File: config.mk
export PLATFORM = ihp-sg13g2
export DESIGN_NAME = phy_tx_sched
export DESIGN_NICKNAME = d
export VERILOG_FILES = /design/src/rtl/phy_tx_pkg.sv /design/src/rtl/phy_tx_sched.sv
export SDC_FILE = /design/constraint.sdc
export NUM_CORES = 1
export LEC_CHECK = 0
export BUFFER_PORTS_ARGS = -buffer_cell sg13g2_buf_4
export CORE_MARGIN = 20
export CORE_UTILIZATION = 46
export CTS_CLUSTER_SIZE = 7
export DETAILED_ROUTE_END_ITERATION = 7
export GPL_ROUTABILITY_DRIVEN = 0
export PLACE_DENSITY_LB_ADDON = 0.25
export SYNTH_ARGS = -nofsm -noshare
export SYNTH_HDL_FRONTEND = slang
export SYNTH_SLANG_ARGS = --single-unit
File: constraint.sdc
create_clock -name clk_2f -period 1.2 [get_ports clk_2f]
set_input_delay 0.12 -clock clk_2f [delete_from_list [all_inputs] [get_ports clk_2f]]
set_output_delay 0.12 -clock clk_2f [all_outputs]
set_load 0.005 [all_outputs]
File: src/rtl/phy_tx_pkg.sv
// Shared definitions for the PCIe PHY transmit scheduler.
package phy_tx_pkg;

    localparam int unsigned PHY_DATA_W = 32;
    localparam logic [PHY_DATA_W-1:0] IDLE_WORD_DEF = 32'hBCBC_BCBC;

    typedef enum logic [1:0] {
        StIdle   = 2'b00,
        StGrant0 = 2'b01,
        StGrant1 = 2'b10
    } sched_state_e;

endpackage

File: src/rtl/phy_tx_sched.sv
// Two-requester burst scheduler feeding the PHY TX datapath: round-robin at burst
// granularity, bounded burst length, one idle cycle between bursts, registered output.
module phy_tx_sched
    import phy_tx_pkg::*;
#(
    parameter int unsigned       DATA_W    = PHY_DATA_W,
    parameter int unsigned       MAX_BURST = 4,
    parameter logic [DATA_W-1:0] IDLE_WORD = IDLE_WORD_DEF
) (
    input  logic              clk_2f,
    input  logic              reset,
    input  logic              req0_valid,
    input  logic [DATA_W-1:0] req0_data,
    input  logic              req0_last,
    output logic              req0_ready,
    input  logic              req1_valid,
    input  logic [DATA_W-1:0] req1_data,
    input  logic              req1_last,
    output logic              req1_ready,
    output logic [DATA_W-1:0] tx_data,
    output logic              tx_valid,
    output logic              tx_src,
    output logic              tx_eop
);

    localparam int unsigned     CntW   = (MAX_BURST > 1) ? $clog2(MAX_BURST) : 1;
    localparam logic [CntW-1:0] CntMax = CntW'(MAX_BURST - 1);

    sched_state_e      state_q, state_d;
    logic              rr_ptr_q, rr_ptr_d;
    logic [CntW-1:0]   burst_cnt_q, burst_cnt_d;
    logic [DATA_W-1:0] tx_data_q, tx_data_d;
    logic              tx_valid_q, tx_valid_d;
    logic              tx_src_q, tx_src_d;
    logic              tx_eop_q, tx_eop_d;

    logic              sel_src;
    logic              sel_valid;
    logic              sel_last;
    logic [DATA_W-1:0] sel_data;
    logic              burst_end;

    // Only meaningful in a grant state; the owner is the requester being drained.
    assign sel_src   = (state_q == StGrant1);
    assign sel_valid = sel_src ? req1_valid : req0_valid;
    assign sel_last  = sel_src ? req1_last  : req0_last;
    assign sel_data  = sel_src ? req1_data  : req0_data;

    always_comb begin
        state_d     = state_q;
        rr_ptr_d    = rr_ptr_q;
        burst_cnt_d = burst_cnt_q;
        tx_data_d   = IDLE_WORD;
        tx_valid_d  = 1'b0;
        tx_src_d    = 1'b0;
        tx_eop_d    = 1'b0;
        burst_end   = 1'b0;

        unique case (state_q)
            StIdle: begin
                burst_cnt_d = '0;
                if (req0_valid && req1_valid) begin
                    state_d = rr_ptr_q ? StGrant1 : StGrant0;
                end else if (req0_valid) begin
                    state_d = StGrant0;
                end else if (req1_valid) begin
                    state_d = StGrant1;
                end
            end
            StGrant0, StGrant1: begin
                if (sel_valid) begin
                    tx_data_d  = sel_data;
                    tx_valid_d = 1'b1;
                    tx_src_d   = sel_src;
                    tx_eop_d   = sel_last || (burst_cnt_q == CntMax);
                    burst_end  = tx_eop_d;
                    if (!burst_end) begin
                        burst_cnt_d = burst_cnt_q + CntW'(1);
                    end
                end else begin
                    // Broken burst: no eop, the gap itself terminates it downstream.
                    burst_end = 1'b1;
                end
                if (burst_end) begin
                    state_d     = StIdle;
                    rr_ptr_d    = ~sel_src;
                    burst_cnt_d = '0;
                end
            end
            default: state_d = StIdle;
        endcase
    end

    always_ff @(posedge clk_2f or negedge reset) begin
        if (!reset) begin
            state_q     <= StIdle;
            rr_ptr_q    <= 1'b0;
            burst_cnt_q <= '0;
            tx_data_q   <= IDLE_WORD;
            tx_valid_q  <= 1'b0;
            tx_src_q    <= 1'b0;
            tx_eop_q    <= 1'b0;
        end else begin
            state_q     <= state_d;
            rr_ptr_q    <= rr_ptr_d;
            burst_cnt_q <= burst_cnt_d;
            tx_data_q   <= tx_data_d;
            tx_valid_q  <= tx_valid_d;
            tx_src_q    <= tx_src_d;
            tx_eop_q    <= tx_eop_d;
        end
    end

    assign req0_ready = (state_q == StGrant0);
    assign req1_ready = (state_q == StGrant1);

    assign tx_data  = tx_data_q;
    assign tx_valid = tx_valid_q;
    assign tx_src   = tx_src_q;
    assign tx_eop   = tx_eop_q;

endmodule
-- Word-level counts from Yosys, hierarchy flattened
Cells that the tools add are included.
- output and inout bits: 37
- register bits after elaboration: 40
- reduce and logical (&&, ||, !) cells: 8
- bitwise logic cells: 1
- multiplexer cells: 23
- equal/unequal tests: 7
- add/sub/neg operators: 1
- operator list (kind ; number):
    32-bit 2-to-1 mux ; 3
    2-bit 2-to-1 mux ; 8
    1-bit 2-to-1 mux ; 10
    2-bit case mux with 2 select lines ; 2
    3-bit != test, second input constant ; 2
    2-bit == test, second input constant ; 2
    4-bit != test, second input constant ; 1
    2-bit AND reduction ; 2
    3-bit AND reduction ; 1
    2-bit by 1-bit adder with 2-bit output, second input constant ; 1
    2-bit by 1-bit == test with 1-bit output, second input constant ; 1
    2-bit logical NOT ; 1
    2-bit != test, second input constant ; 1
    2-bit nonzero test ; 1
    2-bit OR reduction ; 1
    1-bit logical AND ; 1
    1-bit logical OR ; 1
    1-bit inverter ; 1

-- Logic depth before layout (Yosys ltp)
Gate-level depths: netlist (run 1).
- depth in word-level cells: 7
- depth in mapped cells: 8

-- Worst setup path before layout (run 1)
No wires, ideal clock.
- kind: flip-flop to flip-flop
- start: reg state_q[0]
- end: reg tx_data_q[13], in the netlist tx_data[13]
- slack: 192 ps
- cell stages (with the launch flop): 7
- data arrival time: 887 ps
- required time: 1079 ps
- setup time: 121 ps
- path through: dfrbpq_1 buf_4 nand2b_1 buf_4 buf_1 mux2_1 nor2_1
- longest elaborated chain between the ends: 4
- elaborated cells between the ends (all ways): 7
- those cells by class: eq/ne: 2; mux: 4; reduce/logical: 1
- RTL lines (what ; line ; source):
    start: declaration ; phy_tx_sched.sv:29 ; sched_state_e state_q, state_d;
    start signal: assignment ; phy_tx_sched.sv:96 ; state_q <= StIdle;
    start signal: assignment ; phy_tx_sched.sv:104 ; state_q <= state_d;
    2-bit == test ; phy_tx_sched.sv:44, phy_tx_sched.sv:59 ;
    32-bit 2-to-1 mux or 1-bit 2-to-1 mux (tied branches) ; phy_tx_sched.sv:47, phy_tx_sched.sv:45 ;
    32-bit 2-to-1 mux ; phy_tx_sched.sv:71 ; if (sel_valid) begin
    32-bit 2-to-1 mux (*) ; phy_tx_sched.sv:59 ; unique case (state_q)
    end signal: assignment ; phy_tx_sched.sv:107 ; tx_data_q <= tx_data_d;
    end: declaration ; phy_tx_sched.sv:32 ; logic [DATA_W-1:0] tx_data_q, tx_data_d;
Mark *: on every way between the ends. The rest lies on a longest branch, timed or not.
A chain may end at the register's enable or synchronous reset.

-- Final worst setup path (run 1)
- start: reg state_q[0]
- end: reg tx_data_q[4], in the netlist tx_data[4]
Same word-level chain as after synthesis.

==> results.yml, run 1 <==
grt:
  antenna_found_initial: 0
  gr-total-overflow: 0
  grt_pass1_wl_mm: 11.53
  grt_start_max_net_pins: 9
  grt_util_all_layers: 0.07050
  grt_pass1_vias: 1537
timing:
  tightest_slew_ps: 251.4
  fin_tns_setup_ps: 0
  fmax_mhz: 897.6
  period_minus_slack_ps: 1114
  maxSlewViolCount: 0
  hold_violations: 0
  hold_slack_ps: 60.47
  setup_violations: 0
  worst_clock_skew_ps: 6.163
  drv_fanout: 0
  slew_headroom: 0.8997
  finalCritPeriodShare: 0.9284
  rsz0062_at_grt: "false"
floorplanning:
  rows: 21
  start_util: 0.4877
  die_x_um: 123.8
  design.core.area_sq_mm: 0.006630
  die_y_um: 123.8
  io_pins: 107
  dieArea_sq_mm: 0.01534
  taps: 0
critical_path:
  start_kind: "register"
  cp-end-kind: "register"
  worst-r2r-cell-count: 5
  worstSetupPathType: "register to register"
  worst-path-buf-inv: 2
  crit_slowest_cell: "buf_1"
  critPathMaxFanout: 8
  crit_required_ps: 1300
  max_stage_delay_ps: 250
  path_delay_family: "buffers and inverters"
  crit_top_cell: "buf_1"
  arrival_ps: 1210
  crit_chain: "nand2b_1 > buf_1 > buf_1 > mux2_1 > nor2_1"
  cp_num_cells: 5
layout:
  instances_no_fill: 301
  nets: 373
  antennaDiodeCount: 0
  utilization: 0.7477
  area_growth_pct: 53.31
  drive_gt1_frac: 0.3920
synthesis:
  synth-warning-count: 1
  ys_seq_elements: 40
  synthCells: 176
  synthTopCellsByArea: "dfrbpq_1 61%, mux2_1 12%, nand2_1 6.1%, nor2_1 4.9%, a21oi_1 4.2%"
  synth-main-ff-cell: "dfrbpq_1"
  syn_nets: 246
  synthTopCellsByCount: "40 x dfrbpq_1, 27 x nand2_1, 23 x inv_1, 22 x nor2_1, 21 x mux2_1"
  syn-mean-instance-area_sq_um: 18.37
  synth.distinct_cells: 21
  yosysMostFrequentCell: "dfrbpq_1"
  ys_seq_area_frac: 0.6061
  syn-cell-area_sq_mm: 0.003233
  synth_top_cell_by_area: "dfrbpq_1"
  synth_top_cell_area_share: 0.6061
min_path:
  min_path_cells: 3
  hp-class: "primary input to register"
clocking:
  numCtsBuffers: 9
  cts-resized-gates: 0
  cts_tree: "built"
  path_clk_slew_ps: 40
  cts-root-buf: "buf_4"
  clock_latency_ps: 220
  htreeDepth: 3
  cts_setup_buffers: 0
  cts_num_sinks: 40
  hold_buffers: 0
  clk_path_buf_depth: 2
pwr:
  switching_share: 0.1920
  intPower_mw: 2.864
  vdd_drop_max_mv: 11.65
  p_sw_uw: 680.8
  clkPwrFrac: 0.155
  p_total_mw: 3.545
  p_leak_nw: 147.4
  combPwrFrac: 0.243
  p_seq_frac: 0.602
  power_density_mw_per_mm2: 715.2
place:
  port_buffers: 106
  dp.cells: 292
  dpl.hpwl_mm: 6.552
status:
  status: "finished, final reports clean"
drt:
  num_vias: 1490
  routedWlPerCell_um: 25.83
  drc: 0
  via_per_inst: 4.950
  wl_mm: 7.774
  dr.first_iter.drc_count: 86
  drtAntennaViolNets: 0
  firstDrtPassIters: 4
flow_run:
  cap_violations: 0
==> registers in the layout, summed over array words and instances, names as in the netlist <==
signal,count
tx_data,32
burst_cnt_q,2
state_q,2
rr_ptr_q,1
tx_eop,1
tx_src,1
tx_valid,1
==> cells by family after synthesis <==
logic type | Yosys count | share of synthesized area
compound gates | 21 | 0.06116
mux | 21 | 0.1178
simple gates | 60 | 0.1448
flops | 40 | 0.6061
buf+inv | 34 | 0.07015
==> final cells by class <==
type                    instances  area (sq um)
multi-input cells             102          1047
clock buffers                   9         130.6
fillers                       283          1673
inverters                      24         132.5
flip-flops and latches         40          1960
repair buffers                126          1687
==> worst reg2reg max path: stages (launching register included) <==
cell,delay (ps)
dfrbpq_1,180
nand2b_1,110
buf_1,170
buf_1,250
mux2_1,220
nor2_1,60
==> per-layer routing <==
metal,GRT usage,part of all wire,routed length (um),vias up
Metal5,0,0,0,-
Metal3,0.09664,0.40,3120,6
Metal2,0.1988,0.59,4613,644
Metal1,-,-,-,840
Metal4,0,0.0051,40,0
==> power groups by stage <==
stage	clock [mW]	sequential (mW)	combinational, mW
6_report	0.548	2.14	0.862
5_1_grt	0.603	2.15	0.941
4_1_cts	0.562	2.14	0.871
3_5_place_dp	0	2.16	0.866
3_3_place_gp	0	2.15	0.852
2_1_floorplan	0	2.16	0.402
==> layout by cell type, fill, tap and decap left out, drive strengths merged <==
master	n
a22oi	1
mux2	21
inv	24
nor2b	2
or3	2
nand2	27
and2	2
nand4	1
a21oi	15
nand3	1
nand2b	1
o21ai	4
a221oi	1
or2	1
nor2	22
dfrbpq	40
nand3b	1
buf	135
==> worst paths after layout <==
kind	endpoint	slack (ps)	start
min in group asynchronous	tx_data[18]	100	reset
hold / removal	tx_data[17]	60	req1_data[17]
max in group asynchronous	burst_cnt_q[1]	780	reset
setup reg to reg	tx_data[4]	90	state_q[0]
hold reg to reg	burst_cnt_q[1]	300	burst_cnt_q[1]
setup / recovery	tx_data[4]	90	state_q[0]
==> through the flow <==
stage                     instance area (sq um)  setup slack, ps
final                                      4957            85.94
after global routing                       4957            6.363
after floorplan                            3233            192.1
after detailed placement                   4826            73.37
after CTS                                  4957            60.31
after global placement                     4826            140.7
(Power assumes the default switching activity.)
==> inputs of run 2 (changes only) <==
Settings changed: RECOVER_POWER from default to 100.
==> run 2 against run 1 <==
  * Power decreased by 1.5%
  * Sequential share of layout area increased by 0.072 points
  * Core utilization is 0.14 points lower
  * Largest power group unchanged
  * Die area unchanged
  * Critical path depth stayed put
==> results.yml, run 2 (same netlist as run 1, synthesis figures left out) <==
place:
  dp.cells: 292
  dpl.hpwl_mm: 6.552
  port_buffers: 106
critical_path:
  max_stage_delay_ps: 250
  cp-end-kind: "register"
  arrival_ps: 1210
  path_delay_family: "buffers and inverters"
  r2r-end: "tx_data[4]"
  crit_required_ps: 1300
  crit_slowest_cell: "buf_1"
  crit_chain: "nand2b_1 > buf_1 > buf_1 > mux2_1 > nor2_1"
  crit_top_cell: "buf_1"
  worstSetupPathType: "register to register"
  worst-r2r-cell-count: 5
  worst-path-buf-inv: 2
  r2r_slack_ps: 80
  critPathMaxFanout: 8
  r2r_start: "state_q[0]"
  start_kind: "register"
timing:
  fmax_mhz: 896.6
  finalCritPeriodShare: 0.9294
  worst_clock_skew_ps: 4.404
  drv_fanout: 0
  hold_violations: 0
  rsz0062_at_grt: "false"
  slew_headroom: 0.9055
  period_minus_slack_ps: 1115
  tightest_slew_ps: 236.9
  fin_tns_setup_ps: 0
  setup_violations: 0
  maxSlewViolCount: 0
status:
  status: "finished, final reports clean"
grt:
  grt_pass1_wl_mm: 11.53
  gr-total-overflow: 0
  antenna_found_initial: 0
  grt_start_max_net_pins: 9
  grt_pass1_vias: 1537
  grt_util_all_layers: 0.07050
drt:
  drc: 0
  wl_metal3_mm: 3.112
  dr.first_iter.drc_count: 87
  route.top_layer_used: "Metal4"
  drtAntennaViolNets: 0
  metal4_wirelength_um: 23
  routedWlPerCell_um: 25.79
  metal2_length_mm: 4.628
  via_per_inst: 4.900
  num_vias: 1475
  wl_mm: 7.764
  firstDrtPassIters: 4
clocking:
  path_clk_slew_ps: 40
  cts_num_sinks: 40
  cts-root-buf: "buf_4"
  clock_latency_ps: 220
  cts_setup_buffers: 0
  cts_tree: "built"
  hold_buffers: 0
  htreeDepth: 3
  clk_path_buf_depth: 2
  cts-resized-gates: 0
  numCtsBuffers: 9
min_path:
  min_from: "req1_data[17]"
  holdPathEnd: "tx_data[17]"
  min_path_cells: 3
  hp-class: "primary input to register"
pwr:
  power_density_mw_per_mm2: 705.5
  p_leak_nw: 142.5
  vdd_drop_max_mv: 11.42
layout:
  area_growth_pct: 53.03
  layout_commonest_cell: "buf_4"
  largest_reg_flops: 32
  drive_gt1_frac: 0.2625
  nets: 373
  antennaDiodeCount: 0
  fillers: 283
  instances_no_fill: 301
  layout_common_cells: "77 x buf_4, 40 x dfrbpq_1, 36 x dlygate4sd2_1"
  utilization: 0.7463
floorplanning:
  rows: 21
  taps: 0
  design.core.area_sq_mm: 0.006630
  io_pins: 107
  dieArea_sq_mm: 0.01534
  start_util: 0.4877
  die_x_um: 123.8
  die_y_um: 123.8
flow_run:
  cap_violations: 0
-- run 2: per-stage QoR --
step	worst slack (ps)	total power [mW]	hold slack (ps)	cell area (sq um)
6_report	84.66	3.491	59.84	4948
5_1_grt	6.363	3.637	43.50	4948
3_3_place_gp	140.7	3.007	270.4	4826
4_1_cts	60.31	3.570	53.02	4957
3_5_place_dp	73.37	3.024	287.8	4826
2_1_floorplan	192.1	2.557	216.6	3233
-- run 2: worst max path at each step --
stage | startpoint | endpoint | slack (ps) | depth (start not counted)
after floorplan | state_q[0] | tx_data[13] | 190 | 6
after global placement | state_q[0] | tx_data[10] | 140 | 5
after detailed placement | state_q[0] | tx_data[4] | 70 | 5
after CTS | state_q[0] | tx_data[4] | 60 | 5
after global routing | state_q[0] | tx_data[4] | 6 | 5
final | state_q[0] | tx_data[4] | 80 | 5
-- run 2: metal layers --
| metal | track usage | vias up |
|---|---|---|
| Metal2 | 0.1988 | 628 |
| Metal1 | - | 840 |
| Metal3 | 0.09664 | 7 |
| Metal5 | 0 | - |
| Metal4 | 0 | 0 |
-- run 2: area by class of cell --
| class | instances | area [sq um] | share of cell area |
|---|---|---|---|
| Clock buffer | 9 | 130.6 | 0.02640 |
| Sequential cell | 40 | 1960 | 0.3960 |
| Inverter | 24 | 132.5 | 0.02677 |
| Multi-Input combinational cell | 102 | 1047 | 0.2116 |
| Timing Repair Buffer | 126 | 1678 | 0.3392 |
-- run 2: where the power goes --
| part | switching [mW] | internal [mW] | total (mW) |
|---|---|---|---|
| combinational | 0.352 | 0.464 | 0.816 |
| sequential | 0.0387 | 2.09 | 2.13 |
| clock | 0.271 | 0.274 | 0.545 |
| total | 0.662 | 2.83 | 3.49 |
-- run 2: worst min-delay path, cell delays in order --
cell     delay (ps)
buf_4            60
nand2_1          30
a21oi_1          50
==> inputs of run 3 (changes only) <==
Settings changed: CORE_UTILIZATION 46 to 41.
Clock period 1.2 ns to 1 ns, I/O delays scaled along.
==> run 3 against run 2 <==
  * Routed wire length increased by 0.58%
  * Maximum frequency increased by 18%
  * Non-clock buffer count increased by 1
  * Clock power increased by 21%
  * Via count unchanged
  * Clock skew increased by 1.4 ps
  * Cell count increased by 0.33%
  * Power increased by 21%
  * Worst setup slack got worse by 32 ps
  * Sequential share of layout area decreased by 0.32 points
  * Combinational power increased by 25%
  * Die area increased by 8.2%
  * Highest routed layer unchanged
==> results.yml, run 3 (same netlist as run 1, synthesis figures left out) <==
status:
  status: "finished, final reports clean"
clocking:
  htreeDepth: 3
  clk_path_buf_depth: 2
  cts_num_sinks: 40
  clock_latency_ps: 220
  cts_tree: "built"
  hold_buffers: 0
  cts-resized-gates: 1
  cts_setup_buffers: 0
  numCtsBuffers: 9
  path_clk_slew_ps: 40
  cts-root-buf: "buf_4"
pwr:
  combPwrFrac: 0.241
  p_total_mw: 4.234
  clkPwrFrac: 0.156
  p_sw_uw: 802.5
  switching_share: 0.1895
  power_density_mw_per_mm2: 849.0
  p_seq_frac: 0.604
  p_leak_nw: 186.7
  intPower_mw: 3.432
  vdd_drop_max_mv: 8.265
timing:
  hold_violations: 0
  fmax_mhz: 1056
  finalCritPeriodShare: 0.9469
  fin_ws_ps: 53.09
  rsz0062_at_grt: "true"
  slew_headroom: 0.9099
  setup_violations: 0
  worst_clock_skew_ps: 5.812
  tightest_slew_ps: 225.8
  maxSlewViolCount: 0
  drv_fanout: 0
  period_minus_slack_ps: 946.9
drt:
  num_vias: 1475
  via_per_inst: 4.884
  drtAntennaViolNets: 0
  routedWlPerCell_um: 25.86
  wl_mm: 7.809
  dr.first_iter.drc_count: 38
  drc: 0
  firstDrtPassIters: 4
floorplanning:
  dieArea_sq_mm: 0.01659
  start_util: 0.4402
  rows: 22
  die_x_um: 128.8
  io_pins: 107
  die_y_um: 128.8
  design.core.area_sq_mm: 0.007345
  taps: 0
grt:
  gr-total-overflow: 0
  grt_util_all_layers: 0.06776
  antenna_found_initial: 0
  grt_start_max_net_pins: 9
  grt_pass1_wl_mm: 11.64
  grt_pass1_vias: 1616
critical_path:
  r2r_slack_ps: 50
  arrival_ps: 1030
  crit_required_ps: 1080
  critPathLaunch: "state_q[0]"
  critPathMaxFanout: 4
  worst-r2r-cell-count: 4
  start_kind: "register"
  cp-end-kind: "register"
  r2r-end: "state_q[0]"
  r2r_start: "state_q[0]"
  worstSetupPathType: "register to register"
flow_run:
  cap_violations: 0
place:
  port_buffers: 106
  dp.cells: 293
  dpl_cell_area_sq_mm: 0.004872
  place_ws_ps: 28.31
  dpl.hpwl_mm: 6.698
layout:
  antennaDiodeCount: 0
  utilization: 0.6791
  nets: 374
  layout_commonest_cell: "buf_4"
  finalInstanceArea_sq_mm: 0.004988
  fillers: 340
  area_growth_pct: 54.26
  drive_gt1_frac: 0.2947
  largest_reg_flops: 32
  instances_no_fill: 302
  layout_common_cells: "79 x buf_4, 40 x dfrbpq_1, 35 x dlygate4sd2_1"
min_path:
  min_path_cells: 3
  min_from: "req1_valid"
  holdPathEnd: "tx_src"
  hp-class: "primary input to register"
run 3: changes by cell type in the layout (fill, tap and decap cells not counted), sizes merged:
cell,before,now
buf,98,101
dlygate4sd1,1,0
dlygate4sd2,36,35
run 3: metal layers:
metal | vias up | wire length [um] | global-route usage
Metal1 | 840 | - | -
Metal5 | - | 0 | 0
Metal2 | 617 | 4164 | 0.1705
Metal3 | 18 | 3529 | 0.1079
Metal4 | 0 | 115 | 0
run 3: final cells by class:
class	count	area [sq um]	area share
inverters	24	132.5	0.02656
clock buffers	9	130.6	0.02619
flip-flops and latches	40	1960	0.3929
repair buffers	127	1713	0.3434
multi-input cells	102	1052	0.2110
run 3: through the flow:
stage / TNS, ps / hold slack [ps]
floorplan: 0 / 196.6
global placement: 0 / 267.4
detailed placement: 0 / 267.3
CTS: 0 / 31.38
global route: -146.9 / 23.18
finish: 0 / 42.03
run 3: worst max-delay path by stage:
stage / to / depth (start not counted)
floorplan: state_q[0] / 6
global placement: tx_data[29] / 5
detailed placement: tx_data[5] / 5
CTS: tx_data[5] / 5
global route: tx_eop / 6
finish: state_q[0] / 4
run 3: power groups by stage:
| stage | Combinational, mW | Sequential (mW) | Clock [mW] |
|---|---|---|---|
| after floorplan | 0.495 | 2.59 | 0 |
| after global placement | 1.06 | 2.59 | 0 |
| after detailed placement | 1.07 | 2.59 | 0 |
| after CTS | 1.08 | 2.57 | 0.683 |
| after global routing | 1.12 | 2.57 | 0.739 |
| final | 1.02 | 2.56 | 0.658 |
run 3: worst max-delay path, cell delays in order (launching register included):
cell and delay [ps]:
dfrbpq_1 180, nand2b_2 110, mux2_1 210, or2_1 150, a221oi_1 160
